`src/rtl/lp_ctrl_pkg.sv`:
```
// Shared definitions for the low-power issue path.
// Holds the opcode map (shared with the control unit), the sequencer
// state type and small opcode classification helpers.
package lp_ctrl_pkg;

  localparam logic [3:0] OP_NOP    = 4'b0000;
  localparam logic [3:0] OP_ADD    = 4'b0001;
  localparam logic [3:0] OP_SUB    = 4'b0010;
  localparam logic [3:0] OP_AND    = 4'b0011;
  localparam logic [3:0] OP_OR     = 4'b0100;
  localparam logic [3:0] OP_XOR    = 4'b0101;
  localparam logic [3:0] OP_LOAD   = 4'b0110;
  localparam logic [3:0] OP_STORE  = 4'b0111;
  localparam logic [3:0] OP_BRANCH = 4'b1000;
  localparam logic [3:0] OP_JUMP   = 4'b1001;

  typedef enum logic [1:0] {
    RUN,
    MEM_WAIT,
    BR_WAIT,
    PENALTY
  } seq_state_t;

  // Multi-cycle memory operations that hold issue until mem_done.
  function automatic logic is_mem_op(input logic [3:0] op);
    return (op == OP_LOAD) || (op == OP_STORE);
  endfunction

  // Control-flow operations that may redirect fetch.
  function automatic logic is_ctrl_op(input logic [3:0] op);
    return (op == OP_BRANCH) || (op == OP_JUMP);
  endfunction

endpackage

```
`src/rtl/lp_issue_fifo.sv`:
```
// Circular opcode buffer for the issue sequencer.
// Ports:
//   clk, rst     clock, asynchronous active-high reset
//   push, din    write din when not full
//   pop          drop the head entry when not empty
//   clear        empty the buffer; overrides push and pop in the same cycle
//   dout         head entry (valid when !empty)
//   full, empty  occupancy flags
module lp_issue_fifo #(
  parameter int DEPTH = 4
) (
  input  logic       clk,
  input  logic       rst,
  input  logic       push,
  input  logic       pop,
  input  logic       clear,
  input  logic [3:0] din,
  output logic [3:0] dout,
  output logic       full,
  output logic       empty
);

  localparam int AW = $clog2(DEPTH);

  logic [3:0]    mem [DEPTH];
  logic [AW-1:0] wr_ptr;
  logic [AW-1:0] rd_ptr;
  logic [AW:0]   count;
  logic          do_push;
  logic          do_pop;

  assign full    = (count == (AW+1)'(DEPTH));
  assign empty   = (count == '0);
  assign do_push = push && !full;
  assign do_pop  = pop && !empty;
  assign dout    = mem[rd_ptr];

  // Pointers wrap naturally because DEPTH is a power of two.
  always_ff @(posedge clk or posedge rst) begin
    if (rst) begin
      wr_ptr <= '0;
      rd_ptr <= '0;
      count  <= '0;
    end else if (clear) begin
      wr_ptr <= '0;
      rd_ptr <= '0;
      count  <= '0;
    end else begin
      if (do_push) wr_ptr <= wr_ptr + 1'b1;
      if (do_pop)  rd_ptr <= rd_ptr + 1'b1;
      case ({do_push, do_pop})
        2'b10:   count <= count + 1'b1;
        2'b01:   count <= count - 1'b1;
        default: count <= count;
      endcase
    end
  end

  always_ff @(posedge clk) begin
    if (do_push && !clear) mem[wr_ptr] <= din;
  end

endmodule

```
`src/rtl/low_power_issue_sequencer.sv`:
```
// Issue sequencer between instruction fetch and the low-power control unit.
// Buffers fetched opcodes and issues at most one per cycle; stalls on memory
// ops and unresolved branches, flushes on taken branch or jump, drops NOPs
// silently and holds cu_opcode between issues.
// Ports:
//   clk, rst                 clock, asynchronous active-high reset
//   in_valid/in_opcode/in_ready  fetch handshake
//   cu_valid/cu_opcode       registered issue to the control unit
//   mem_done                 memory op completion pulse
//   br_resolved/br_taken     branch outcome pulse
//   flush                    one-cycle redirect pulse to fetch
//   busy                     not in RUN or buffer non-empty
//   mem_err                  sticky memory timeout flag
//   stall_cnt                saturating stall cycle count
module low_power_issue_sequencer
  import lp_ctrl_pkg::*;
#(
  parameter int DEPTH        = 4,
  parameter int BR_PENALTY   = 2,
  parameter int JUMP_PENALTY = 1,
  parameter int MEM_TIMEOUT  = 64
) (
  input  logic        clk,
  input  logic        rst,
  input  logic        in_valid,
  input  logic [3:0]  in_opcode,
  output logic        in_ready,
  output logic        cu_valid,
  output logic [3:0]  cu_opcode,
  input  logic        mem_done,
  input  logic        br_resolved,
  input  logic        br_taken,
  output logic        flush,
  output logic        busy,
  output logic        mem_err,
  output logic [15:0] stall_cnt
);

  localparam int PMAX = (BR_PENALTY > JUMP_PENALTY) ? BR_PENALTY : JUMP_PENALTY;
  localparam int PW   = (PMAX < 2) ? 1 : $clog2(PMAX + 1);
  localparam int TW   = (MEM_TIMEOUT < 2) ? 1 : $clog2(MEM_TIMEOUT);

  seq_state_t    state_q, state_d;
  logic [PW-1:0] pen_q, pen_d;
  logic [TW-1:0] tmo_q, tmo_d;
  logic          flush_d;
  logic          err_d;
  logic          issue_d;

  logic          fifo_push;
  logic          fifo_pop;
  logic          fifo_clear;
  logic [3:0]    fifo_dout;
  logic          fifo_full;
  logic          fifo_empty;

  assign in_ready  = !fifo_full && (state_q == RUN || state_q == MEM_WAIT);
  assign fifo_push = in_valid && in_ready;
  assign fifo_pop  = (state_q == RUN) && !fifo_empty;
  assign busy      = (state_q != RUN) || !fifo_empty;
  assign issue_d   = fifo_pop && (fifo_dout != OP_NOP);

  lp_issue_fifo #(.DEPTH(DEPTH)) u_fifo (
    .clk   (clk),
    .rst   (rst),
    .push  (fifo_push),
    .pop   (fifo_pop),
    .clear (fifo_clear),
    .din   (in_opcode),
    .dout  (fifo_dout),
    .full  (fifo_full),
    .empty (fifo_empty)
  );

  always_comb begin
    state_d    = state_q;
    pen_d      = pen_q;
    tmo_d      = tmo_q;
    flush_d    = 1'b0;
    err_d      = mem_err;
    fifo_clear = 1'b0;
    case (state_q)
      RUN: begin
        if (fifo_pop) begin
          if (is_mem_op(fifo_dout)) begin
            state_d = MEM_WAIT;
            tmo_d   = '0;
          end else if (is_ctrl_op(fifo_dout)) begin
            if (fifo_dout == OP_BRANCH) begin
              state_d = BR_WAIT;
            end else begin
              // Clear also swallows any opcode accepted in this same cycle.
              flush_d    = 1'b1;
              fifo_clear = 1'b1;
              pen_d      = PW'(JUMP_PENALTY);
              state_d    = (JUMP_PENALTY == 0) ? RUN : PENALTY;
            end
          end
        end
      end
      MEM_WAIT: begin
        // mem_done takes priority over the timeout on the same cycle.
        if (mem_done) begin
          state_d = RUN;
        end else if (tmo_q == TW'(MEM_TIMEOUT - 1)) begin
          err_d   = 1'b1;
          state_d = RUN;
        end else begin
          tmo_d = tmo_q + 1'b1;
        end
      end
      BR_WAIT: begin
        if (br_resolved) begin
          if (br_taken) begin
            flush_d    = 1'b1;
            fifo_clear = 1'b1;
            pen_d      = PW'(BR_PENALTY);
            state_d    = (BR_PENALTY == 0) ? RUN : PENALTY;
          end else begin
            state_d = RUN;
          end
        end
      end
      PENALTY: begin
        if (pen_q <= PW'(1)) begin
          pen_d   = '0;
          state_d = RUN;
        end else begin
          pen_d = pen_q - 1'b1;
        end
      end
      default: state_d = RUN;
    endcase
  end

  always_ff @(posedge clk or posedge rst) begin
    if (rst) begin
      state_q   <= RUN;
      pen_q     <= '0;
      tmo_q     <= '0;
      cu_valid  <= 1'b0;
      cu_opcode <= '0;
      flush     <= 1'b0;
      mem_err   <= 1'b0;
      stall_cnt <= '0;
    end else begin
      state_q  <= state_d;
      pen_q    <= pen_d;
      tmo_q    <= tmo_d;
      cu_valid <= issue_d;
      if (issue_d) cu_opcode <= fifo_dout;
      flush    <= flush_d;
      mem_err  <= err_d;
      if (state_q != RUN && stall_cnt != '1) stall_cnt <= stall_cnt + 16'd1;
    end
  end

endmodule

```
`config.mk`:
```
export PLATFORM = ihp-sg13g2
export DESIGN_NAME = low_power_issue_sequencer
export DESIGN_NICKNAME = d
export VERILOG_FILES = /design/src/rtl/lp_ctrl_pkg.sv /design/src/rtl/lp_issue_fifo.sv /design/src/rtl/low_power_issue_sequencer.sv
export SDC_FILE = /design/constraint.sdc
export NUM_CORES = 1
export LEC_CHECK = 0
export BUFFER_PORTS_ARGS = -buffer_cell sg13g2_buf_4
export CAP_MARGIN = 20
export CORE_ASPECT_RATIO = 1.5
export CORE_UTILIZATION = 50
export CTS_BUF_LIST = sg13g2_buf_8
export DETAILED_ROUTE_END_ITERATION = 6
export GPL_TIMING_DRIVEN = 0
export PLACE_DENSITY_LB_ADDON = 0.15
export RECOVER_POWER = 50
export SETUP_SLACK_MARGIN = 0.1
export SLEW_MARGIN = 20
export SYNTH_ARGS = -nofsm -noshare
export SYNTH_HDL_FRONTEND = slang
export SYNTH_HIERARCHICAL = 1
export SYNTH_SLANG_ARGS = --single-unit
```
`constraint.sdc`:
```
create_clock -name clk -period 2.5 [get_ports clk]
set_clock_uncertainty 0.05 [all_clocks]
set_input_delay 0 -clock clk [delete_from_list [all_inputs] [get_ports clk]]
set_output_delay 0 -clock clk [all_outputs]
set_load 0.02 [all_outputs]
```
Word-level counts from Yosys, hierarchy flattened
Memory sizes are Yosys's and may differ from the RTL's.
Index checks and enable logic that the tools add are counted.
{ "word_totals": {"regBits": 40, "mem_bits_rw": 16, "output_inout_bits": 25, "n_memories": 1} }
{ "op_classes": {"n_addsub": 7, "n_lt_le_gt_ge": 1, "eq_ne": 24, "n_mux": 38, "n_bitwise": 1, "reduce_logical": 28} }
{ "memory_table": {"columns": ["name", "words", "word_bits", "rd", "rd_ports_with_merged_regs", "wr", "line_no", "source"], "rows": [
  ["u_fifo.mem", 4, 4, 1, 0, 1, "lp_issue_fifo.sv:25", "logic [3:0] mem [DEPTH];"]
]} }
{ "ops": {"columns": ["cell", "count"], "rows": [
  ["$mux 2", 19],
  ["$mux 6", 4],
  ["$add 16x1->16 const B", 1],
  ["$ne 16x16->1 const B", 1],
  ["$ne 2x2->1 const B", 8],
  ["$pmux 6 s2", 1],
  ["$reduce_and 5->1", 2],
  ["$mux 1", 9],
  ["$eq 4x3->1 const B", 2],
  ["$eq 4x4->1 const B", 2],
  ["$logic_and 1x1->1", 8],
  ["$pmux 2 s4", 1],
  ["$reduce_bool 2->1", 4],
  ["$reduce_and 7->1", 1],
  ["$add 6x1->6 const B", 1],
  ["$eq 2x2->1 const B", 3],
  ["$eq 6x6->1 const B", 1],
  ["$pmux 2 s3", 1],
  ["$pmux 3 s2", 1],
  ["$reduce_bool 3->1", 2],
  ["$add 2x1->2 const B", 2],
  ["$eq 2x1->1 const B", 2],
  ["$logic_or 1x1->1", 4],
  ["$ne 2x1->1 const B", 2],
  ["other kinds (15)", 17]
]} }

Longest topological paths before layout
Gate-level depths: netlist (run 1).
An unclocked memory read counts as a cell.
{ "logic_depth": {"ltp_word": 11, "mapped_depth": 11} }

Cells and area by module
The synthesis (run 1) kept the hierarchy.
{ "modules_own_cells": {"columns": ["mod", "instances", "cells_each", "area_per_inst_um2"], "rows": [
  ["low_power_issue_sequencer", 1, 194, 3120.5],
  ["lp_issue_fifo", 1, 94, 2106.5]
]} }

Worst setup path before layout (run 1)
OpenSTA, ideal clock, no wires.
{ "synth_path": {"path_type": "flip-flop to flip-flop", "start": "register u_fifo.rd_ptr[0]", "end": "memory u_fifo.mem[1][0]", "arrival_time_ns": 1.609, "required_ns": 2.328, "slack_ns": 0.719, "stages_incl_launch_ff": 11, "n_path_buf": 3, "period_less_slack_ns": 1.781, "cell_sequence": "dfrbpq_1 -> buf_1 -> mux4_1 -> nor3_1 -> nand3_1 -> a21oi_1 -> buf_4 -> nand2b_1 -> or3_1 -> buf_8 -> mux2_1"} }
{ "synth_via": {"elab_chain_cells": 11} }
{ "synth_lines": {"columns": ["element", "line_no", "source"], "rows": [
  ["start: declaration", "lp_issue_fifo.sv:27", "logic [AW-1:0] rd_ptr;"],
  ["start signal: assignment", "lp_issue_fifo.sv:50", "if (do_pop) rd_ptr <= rd_ptr + 1'b1;"],
  ["$mem_v2 4x4 (*)", null, null],
  ["named net fifo_dout[2]", "low_power_issue_sequencer.sv:53", "logic [3:0] fifo_dout;"],
  ["$eq 4x4->1 (on tied branches)", "lp_ctrl_pkg.sv:31, low_power_issue_sequencer.sv:89", null],
  ["$mux 1 or $logic_or 1x1->1 (tied branches)", "low_power_issue_sequencer.sv:89, lp_ctrl_pkg.sv:31", null],
  ["$mux 1", "low_power_issue_sequencer.sv:88", "end else if (is_ctrl_op(fifo_dout)) begin"],
  ["$mux 1 (*)", "low_power_issue_sequencer.sv:85", "if (is_mem_op(fifo_dout)) begin"],
  ["$mux 1 (*)", "low_power_issue_sequencer.sv:84", "if (fifo_pop) begin"],
  ["$pmux 1 s2 (*)", "low_power_issue_sequencer.sv:82", "case (state_q)"],
  ["named net fifo_clear", "low_power_issue_sequencer.sv:52", "logic fifo_clear;"],
  ["$logic_not 1->1 (*)", "lp_issue_fifo.sv:60", "if (do_push && !clear) mem[wr_ptr] <= din;"],
  ["$logic_and 1x1->1 (*)", "lp_issue_fifo.sv:60", null],
  ["$mux 1 (*)", "lp_issue_fifo.sv:60", null],
  ["$mux 1 (implied by the code) (*)", "lp_issue_fifo.sv:60", null],
  ["end: declaration", "lp_issue_fifo.sv:25", null]
]} }
Mark *: on every way through the listed nets, which the timed path passes. The rest lies on a longest branch.

Final worst setup path (run 1)
{ "layout_path": {"start": "register u_fifo.rd_ptr[0]", "end": "memory u_fifo.mem[1][1]"} }
Same word-level chain as after synthesis.

==> results of run 1 <==
==> worst paths after layout <==
| kind | startpoint | end | cells past startpoint |
|---|---|---|---|
| worst max-delay path | u_fifo/rd_ptr[0]$_DFFE_PP0P_ | u_fifo/mem[1][1]$_DFFE_PP_ | 11 |
| max in group asynchronous | rst | mem_err$_DFFE_PP0P_ | 5 |
| worst max register to register | u_fifo/rd_ptr[0]$_DFFE_PP0P_ | u_fifo/mem[1][1]$_DFFE_PP_ | 11 |
| worst min-delay path | br_resolved | state_q[1]$_DFFE_PP0P_ | 3 |
| min in group asynchronous | rst | u_fifo/wr_ptr[0]$_DFFE_PP0P_ | 2 |
| worst min register to register | mem_err$_DFFE_PP0P_ | mem_err$_DFFE_PP0P_ | 2 |
==> cells by family (layout without fill, tap and decap cells) <==
kind of cell | after synthesis | count (layout) | share of synthesized area
AO/OA/AOI/OAI | 51 | 51 | 0.09680
other | 1 | 16 | 0.001388
AND/OR/NAND/NOR | 115 | 115 | 0.2055
buffers and inverters | 32 | 92 | 0.04443
multiplexers | 29 | 29 | 0.1159
flip-flops | 56 | 56 | 0.5248
XOR/XNOR | 4 | 4 | 0.01111
==> flip-flops by register name, summed over array words and instances, names as in the netlist <==
name,cells
state_q,2
flush,1
u_fifo/wr_ptr,2
tmo_q,6
u_fifo/mem,16
pen_q,2
u_fifo/rd_ptr,2
cu_valid,1
cu_opcode,4
stall_cnt,16
u_fifo/count,3
mem_err,1
==> where the power goes <==
| part | switching (uW) | total, uW | internal (uW) |
|---|---|---|---|
| combinational | 600 | 1130 | 528 |
| sequential | 165 | 1870 | 1700 |
| clock | 204 | 469 | 265 |
| total | 969 | 3460 | 2490 |
==> final cells by class <==
class	instances	area, um^2
inverters	24	130.6
repair buffers	51	495.3
multi-input cells	199	2244
fillers	519	4001
clock buffers	9	212.3
tie cells	16	116.1
plain buffers	8	101.6
flip-flops and latches	56	2743
==> what timing repair did <==
| action | in CTS | in global routing |
|---|---|---|
| hold buffers | 5 | 0 |
| endpoints found under the hold margin | 17 | 0 |
| setup buffers | 0 | 0 |
==> metal layers <==
metal   vias up  global-route usage  wire length [um]
Metal1     1188                   -                 -
Metal2      991              0.1916              5113
Metal3       44             0.08795              3288
Metal4        2                   0               249
Metal5        -                   0                10
==> critical path: stages, from the launching register on <==
cell and delay, ns:
dfrbpq_1 0.17, buf_1 0.22, mux4_1 0.36, nor3_1 0.29
nand3_1 0.14, a21oi_1 0.12, buf_4 0.13, buf_1 0.16
nand2b_1 0.13, or3_1 0.10, buf_8 0.09, mux2_1 0.16
==> stage by stage <==
step / cell area (um^2) / util / setup slack, ns
after floorplan: 5336 / - / 0.7190
after global placement: 5830 / 0.5804 / 0.4565
after detailed placement: 5917 / 0.5891 / 0.2767
after CTS: 6211 / 0.6183 / 0.2572
after global routing: 6044 / 0.6017 / 0.1068
final: 6044 / 0.6017 / 0.2522
==> cells in the final DEF, fill, tap and decap left out, types with 3 or more instances in the layout <==
cell           count
nand2b_1           3
nor2b_1           10
mux4_1             4
mux2_1            25
nor4_1             4
a21o_1             4
nand3_1            9
a221oi_1           3
nor3_2             3
nand2_1           18
a21oi_1           22
nor2_1            28
dfrbpq_1          56
or2_1              3
nor3_1            11
and2_1             7
buf_4             11
inv_1             24
or3_1              3
o21ai_1           15
tiehi             16
buf_8             11
dlygate4sd3_1      5
nand4_1            4
buf_1             38
a22oi_1            7
==> flow_summary.toml, run 1 <==
[outcome]
outcome = "complete, no violations"

[timing]
max_slew.worst_pin.slew_ns = 0.4369
min_period_over_period = 0.8991
fin_crit_ns = 2.248
timing.hold.ws_ns = 0.05663
setup_tns_ns = 0
finalHoldViolations = 0
relSlewSlack = 0.8258
slew_violations = 0
setup_viol = 0
grt_setup_unrepaired = "no"
fmax_mhz = 444.9
drv_fanout = 0

[pwr]
worst_ir_drop_vdd_mv = 6.172
p_total_uw = 3462
p_leak_uw = 0.2851
p_per_area_nw_per_um2 = 572.9

[cells_and_area]
drive_above_1_share = 0.09091
synthToLayoutAreaGrowth_pct = 15.62
final_cells = 363
finalNetCount = 375
antenna_cells = 0

[clock_network]
cts_resized = 0
cts_sinks = 56
cts_tree = "done"
cts_buffer_depth = 2
cts-buffers-inserted = 9
clock_latency_ns = 0.18
path_clk_slew_ns = 0.03
h-tree-depth = 3
clock-root-buffer = "buf_8"

[drt]
routed_wl_um = 8662
drtPass1Iterations = 5
vias = 2225
drc = 0
wl_per_cell_um = 23.86
vias_per_cell = 6.129
drtIter0Drc = 116
antenna_left = 0

[floorplan]
initial_core_util = 0.5204
row_count = 32
die_area_um2 = 18980
ios = 35
dieWidth_um = 118.5
nWellTaps = 0
core_area_um2 = 10040
die_h_um = 160.2

[worst_setup_path]
ff2ff_setup_slack_ns = 0.25
critPathMaxFanout = 8
arrival_ns = 2.25
cp-start-kind = "flip-flop"
critPathKind = "reg2reg"
end_kind = "flip-flop"
crit_required_ns = 2.51

[yosys]
syn_inst = 288
synth_seq_cells = 56
netlist_area_um2 = 5227
dominantRegCellSynth = "dfrbpq_1"
netlist.area_leader.share = 0.5248
synth.distinct_cells = 36
synth_largest_area_cell = "dfrbpq_1"
synth_common_cells = "dfrbpq_1 (56), nor2_1 (28), mux2_1 (25)"
ys_seq_area_frac = 0.5248
syn_avg_cell_area_um2 = 18.15
synth.most_common_cell = "dfrbpq_1"
synth_area_leaders = "dfrbpq_1 (52%), mux2_1 (8.7%), nor2_1 (3.9%), a21oi_1 (3.8%), mux4_1 (2.9%)"
yosysWarnings = 4

[grt]
grt_first_pass_wirelength_um = 14200
overflow = 0
grt_use_total = 0.06686
antenna_found_initial = 0
grt_max_degree = 9
grt_pass1_vias = 2250

[placed_design]
portBuffers = 34
place.gp.congestion = 0.4523
dpl.hpwl_um = 6699
dp_cells = 349

[worst_hold_path]
hold_path.class = "in2reg"

[flow_run]
drv_cap = 0
Note: power is estimated with default switching activity, not from simulation.
==> run 2, diff against run 1 <==
--- a/config.mk
+++ b/config.mk
@@ -5,7 +5,8 @@
 export SDC_FILE = /design/constraint.sdc
 export NUM_CORES = 1
 export LEC_CHECK = 0
-export BUFFER_PORTS_ARGS = -buffer_cell sg13g2_buf_4
+export ABC_AREA = 1
+export BUFFER_PORTS_ARGS = -buffer_cell sg13g2_buf_2
 export CAP_MARGIN = 20
 export CORE_ASPECT_RATIO = 1.5
 export CORE_UTILIZATION = 50
==> flow_summary.toml, run 2 <==
[yosys]
netlist_area_um2 = 5278
synth.distinct_cells = 29
yosysWarnings = 4
dominantRegCellSynth = "dfrbpq_1"
synth.most_common_cell = "nand2_1"
synth_largest_area_cell = "dfrbpq_1"
synth_area_leaders = "dfrbpq_1 (52%), nand2_1 (9.4%), nand3_1 (6.9%), o21ai_1 (5.8%), inv_1 (3.9%)"
syn_avg_cell_area_um2 = 15.21
synth_common_cells = "nand2_1 (68), dfrbpq_1 (56), nand3_1 (40)"
ys_seq_area_frac = 0.5198
syn_inst = 347
netlist.area_leader.share = 0.5198
synth_seq_cells = 56

[cells_and_area]
top_regs = "stall_cnt x16, u_fifo/mem x16, tmo_q x6"
synthToLayoutAreaGrowth_pct = 15.30
drive_above_1_share = 0.1116
antenna_cells = 0
final_area_um2 = 6086
finalNetCount = 442
final_cell_mix = "nand2_1 (68), dfrbpq_1 (56), buf_1 (43)"
layout_commonest_cell = "nand2_1"

[worst_setup_path]
critPathMaxFanout = 8
crit_required_ns = 2.49
cp_slowest_cell = "buf_1"
crit_family = "buffers and inverters"
critPathKind = "reg2reg"
cp_num_buf_inv = 6
arrival_ns = 2.13
cpMostUsedCell = "nand2_1"
r2r-end = "u_fifo/mem[2][0]$_DFFE_PP_"
cp-start-kind = "flip-flop"
end_kind = "flip-flop"
ff2ff_setup_slack_ns = 0.36
ff2ff_path_depth = 16
crit_chain = "buf_2, buf_1, inv_1, buf_2, nand2_1, a22oi_1, nand3_1, nor2_1, nand2_1, o21ai_1, nor2_2, nand3_1, buf_4, buf_1, nand2_1, o21ai_1"
max_stage_delay_ns = 0.17
rr_startpoint = "u_fifo/rd_ptr[0]$_DFFE_PP0P_"

[floorplan]
ios = 35
die_area_um2 = 19120
row_count = 32
dieWidth_um = 118.9
core_area_um2 = 10100
die_h_um = 160.8
initial_core_util = 0.5224
nWellTaps = 0

[timing]
fin_crit_ns = 2.142
setup_tns_ns = 0
setup_viol = 0
max_slew.worst_pin.slew_ns = 0.3710
slew_violations = 0
min_period_over_period = 0.8570
grt_setup_unrepaired = "yes"
finalHoldViolations = 0
relSlewSlack = 0.8520
drv_fanout = 0
fmax_mhz = 466.8

[drt]
vias_per_cell = 5.693
drc = 0
drtIter0Drc = 138
drtPass1Iterations = 4
vias = 2448
routed_wl_um = 8873
antenna_left = 0
wl_per_cell_um = 20.63

[pwr]
p_leak_uw = 0.2732
worst_ir_drop_vdd_mv = 13.68
p_per_area_nw_per_um2 = 527.1

[worst_hold_path]
min_to = "u_fifo/mem[3][3]$_DFFE_PP_"
hold_depth = 3
hold_path.class = "in2reg"
min_from = "in_opcode[3]"

[grt]
grt_pass1_vias = 2531
grt_first_pass_wirelength_um = 15130
grt_use_total = 0.06942
overflow = 0
antenna_found_initial = 0
grt_max_degree = 9

[clock_network]
h-tree-depth = 3
path_clk_slew_ns = 0.03
cts_buffer_depth = 2
cts-buffers-inserted = 9
clock_latency_ns = 0.18
cts_sinks = 56
cts_tree = "done"
clock-root-buffer = "buf_8"

[placed_design]
portBuffers = 34
place.gp.congestion = 0.4795
dpl_cell_area_um2 = 5804
dpl.hpwl_um = 7048

[outcome]
outcome = "complete, no violations"

[flow_run]
drv_cap = 0
==> run 2: cell count changes after synthesis, sizes merged, moves of 4 or more <==
cell	delta
a21o	-4
a21oi	-5
and2	-5
inv	+16
mux2	-22
mux4	-4
nand2	+57
nand3	+31
nor4	-6
o21ai	+19
==> run 2: what timing repair did <==
| action | CTS | global route |
|---|---|---|
| resized for setup | 0 | 1 |
| endpoints found under the hold margin | 5 | 0 |
| setup endpoints to repair | 0 | 19 |
| setup buffers | 0 | 6 |
| hold buffers | 4 | 0 |
==> run 2: metrics by stage <==
| step | utilization | power, uW | setup WS, ns | hold slack [ns] | cells |
|---|---|---|---|---|---|
| after floorplan | - | 2458 | 0.7456 | 0.08574 | 362 |
| after global placement | 0.5638 | 2693 | 0.4830 | 0.1712 | 396 |
| after detailed placement | 0.5745 | 2750 | 0.2213 | 0.1667 | 411 |
| after CTS | 0.6020 | 3228 | 0.2080 | 0.004312 | 424 |
| after global routing | 0.6024 | 3419 | 0.09843 | 0.01236 | 430 |
| final | 0.6024 | 3208 | 0.3576 | 0.01116 | 430 |
==> run 2: power breakdown <==
group          internal [uW]  switching (uW)  total (uW)
clock network            265             205         470
registers               1620             121        1740
logic                    381             615         995
==> run 2: cell families after synthesis <==
group | synth area share
buffers and inverters | 0.06704
muxes | 0.01031
AOI/OAI and AO/OA | 0.1010
xor gates and xnor gates | 0.02200
and+or+nand+nor | 0.2785
other | 0.001375
DFF | 0.5198
==> run 2: final cells by class <==
type,count,area (um^2)
tie,16,116.1
fill,579,4017
inverter,40,225.0
buffer,9,128.8
sequential,56,2743
timing repair buffer,59,486.3
multi-input combinational,241,2174
clock buffer,9,212.3
==> run 2: worst min-delay path, cell delays in order <==
cell and delay, ns:
buf_2 0.06, inv_1 0.07, o21ai_1 0.07
==> run 2: per-layer routing <==
layer   vias to the layer above  wire length, um  share of wire  GRT usage
Metal5                        -                0              0          0
Metal4                        0              289          0.033  0.0002428
Metal3                       51             3235           0.36    0.09393
Metal2                     1058             5349           0.60     0.1950
Metal1                     1339                -              -          -
==> run 2: worst max path at each step <==
stage	startpoint	to	slack, ns	cells past startpoint
floorplan	stall_cnt[0]$_DFFE_PP0P_	stall_cnt[4]$_DFFE_PP0P_	0.75	10
global placement	stall_cnt[0]$_DFFE_PP0P_	stall_cnt[7]$_DFFE_PP0P_	0.48	10
detailed placement	u_fifo/rd_ptr[0]$_DFFE_PP0P_	u_fifo/mem[2][0]$_DFFE_PP_	0.22	16
CTS	u_fifo/rd_ptr[0]$_DFFE_PP0P_	u_fifo/mem[2][0]$_DFFE_PP_	0.21	16
global route	u_fifo/rd_ptr[0]$_DFFE_PP0P_	u_fifo/mem[2][2]$_DFFE_PP_	0.1	17
finish	u_fifo/rd_ptr[0]$_DFFE_PP0P_	u_fifo/mem[2][0]$_DFFE_PP_	0.36	16
==> run 3, diff against run 2 <==
--- a/config.mk
+++ b/config.mk
@@ -19,5 +19,4 @@
 export SLEW_MARGIN = 20
 export SYNTH_ARGS = -nofsm -noshare
 export SYNTH_HDL_FRONTEND = slang
-export SYNTH_HIERARCHICAL = 1
 export SYNTH_SLANG_ARGS = --single-unit
==> flow_summary.toml, run 3 <==
[outcome]
outcome = "complete, no violations"

[drt]
drtPass1Iterations = 4
drtIter0Drc = 121
vias_per_cell = 5.820
routed_wl_um = 8969
vias = 2386
drc = 0
antenna_left = 0
wl_per_cell_um = 21.88

[cells_and_area]
finalNetCount = 422
top_regs = "stall_cnt x16, u_fifo.mem x16, tmo_q x6"
layout_commonest_cell = "dfrbpq_1"
multi_input_area_um2 = 2047
seq_area_um2 = 2743
final_cells = 410
synthToLayoutAreaGrowth_pct = 14.98
final_cell_mix = "dfrbpq_1 (56), nand2_1 (52), buf_1 (46)"
drive_above_1_share = 0.08049
antenna_cells = 0
fillers = 555
fin_util = 0.5934

[clock_network]
clock_latency_ns = 0.18
clock-root-buffer = "buf_8"
cts_sinks = 56
cts_tree = "done"
cts-buffers-inserted = 9
path_clk_slew_ns = 0.03
cts_buffer_depth = 2
h-tree-depth = 3

[pwr]
p_per_area_nw_per_um2 = 548.4
p_total_uw = 3231
worst_ir_drop_vdd_mv = 3.818
p_leak_uw = 0.2767

[placed_design]
portBuffers = 34
place.gp.congestion = 0.4766
dpl.hpwl_um = 7013
dp_cells = 394

[grt]
grt_first_pass_wirelength_um = 14810
antenna_found_initial = 0
overflow = 0
grt_use_total = 0.07095
grt_max_degree = 9
grt_pass1_vias = 2427

[flow_run]
drv_cap = 0

[worst_setup_path]
critPathKind = "reg2reg"
arrival_ns = 2.12
ff2ff_path_depth = 13
crit_required_ns = 2.51
max_stage_delay_ns = 0.24
cp-start-kind = "flip-flop"
crit_chain = "nand2_2, nor3_2, nand4_1, buf_2, nor3_2, nand4_1, nor2_1, nand3_1, nand2_2, buf_8, buf_1, nand3_1, nand2_1"
critPathMaxFanout = 8
cp_slowest_cell = "nand4_1"
end_kind = "flip-flop"

[yosys]
ys_seq_area_frac = 0.5354
syn_inst = 331
synth_seq_cells = 56
netlist_area_um2 = 5124
netlist.area_leader.share = 0.5354
yosysWarnings = 1
syn_avg_cell_area_um2 = 15.48
synth_largest_area_cell = "dfrbpq_1"
synth_area_leaders = "dfrbpq_1 (54%), nand3_1 (7.8%), nand2_1 (7.4%), o21ai_1 (5.5%), inv_1 (4.2%)"
synth.most_common_cell = "dfrbpq_1"
synth_common_cells = "dfrbpq_1 (56), nand2_1 (52), nand3_1 (44)"
dominantRegCellSynth = "dfrbpq_1"
synth.distinct_cells = 28

[floorplan]
dieWidth_um = 117.7
die_area_um2 = 18700
row_count = 32
die_h_um = 159.0
nWellTaps = 0
initial_core_util = 0.5161
ios = 35
core_area_um2 = 9928

[timing]
setup_tns_ns = 0
min_period_over_period = 0.8452
drv_fanout = 0
max_slew.worst_pin.slew_ns = 0.2509
relSlewSlack = 0.8999
timing.hold.ws_ns = 0.008002
fmax_mhz = 473.3
setup_viol = 0
slew_violations = 0
grt_setup_unrepaired = "no"
finalHoldViolations = 0
fin_crit_ns = 2.113

[worst_hold_path]
hold_depth = 3
hold_path.class = "in2reg"
[run 3: repair_timing]
action / CTS / global route
endpoints found under the setup margin: 0 / 15
endpoints found under the hold margin: 4 / 0
resized for setup: 0 / 1
setup buffers: 0 / 5
hold buffers: 2 / 0
[run 3: power breakdown]
group	switching, uW	total [uW]	internal (uW)
Combinational	618	997	380
Sequential	127	1760	1640
Clock	205	470	265
Total	950	3230	2280
[run 3: final timing paths]
path | from | to | slack [ns]
min in group asynchronous | rst | stall_cnt[8]$_DFFE_PP0P_ | 0.23
min | in_opcode[3] | u_fifo.mem[0][3]$_DFFE_PP_ | 0.008
max reg2reg | stall_cnt[0]$_DFFE_PP0P_ | stall_cnt[3]$_DFFE_PP0P_ | 0.39
max in group asynchronous | rst | u_fifo.wr_ptr[0]$_DFFE_PP0P_ | 1.85
min reg2reg | mem_err$_DFFE_PP0P_ | mem_err$_DFFE_PP0P_ | 0.23
max | stall_cnt[0]$_DFFE_PP0P_ | stall_cnt[3]$_DFFE_PP0P_ | 0.39
[run 3: cells by family (layout without fill, tap and decap cells)]
family          count (synthesis)  count (layout)  share of synthesized area
buf+inv                        51             115                    0.06516
other cells                     1              16                   0.001416
flops                          56              56                     0.5354
mux                             4               4                    0.01416
xor+xnor                       11              11                    0.03116
simple gates                  148             148                     0.2440
compound gates                 60              60                     0.1087
[run 3: final cells by class]
cell class | instances | area share
tie | 16 | 0.01971
timing repair buffer | 55 | 0.07453
buffer | 9 | 0.01663
multi-input combinational | 223 | 0.3474
inverter | 42 | 0.04004
clock buffer | 9 | 0.03603
sequential | 56 | 0.4657
[run 3: worst max-delay path, delay by kind of cell (launching register included)]
| family | cells | cell delay, ns |
|---|---|---|
| buf+inv | 3 | 0.39 |
| flops | 1 | 0.23 |
| simple gates | 10 | 1.34 |
[run 3: metal layers]
layer	share of wire	global-route usage	vias to the layer above	wire length [um]
Metal1	-	-	1291	-
Metal2	0.61	0.2004	1062	5446
Metal3	0.38	0.09492	33	3388
Metal4	0.015	0.001496	0	134
Metal5	0	0	-	0
[run 3: per-stage QoR]
stage	setup WS [ns]	area (um^2)
after floorplan	0.7455	5233
after global placement	0.4891	5541
after detailed placement	0.3088	5643
after CTS	0.2889	5888
after global routing	0.1225	5891
final	0.3871	5891
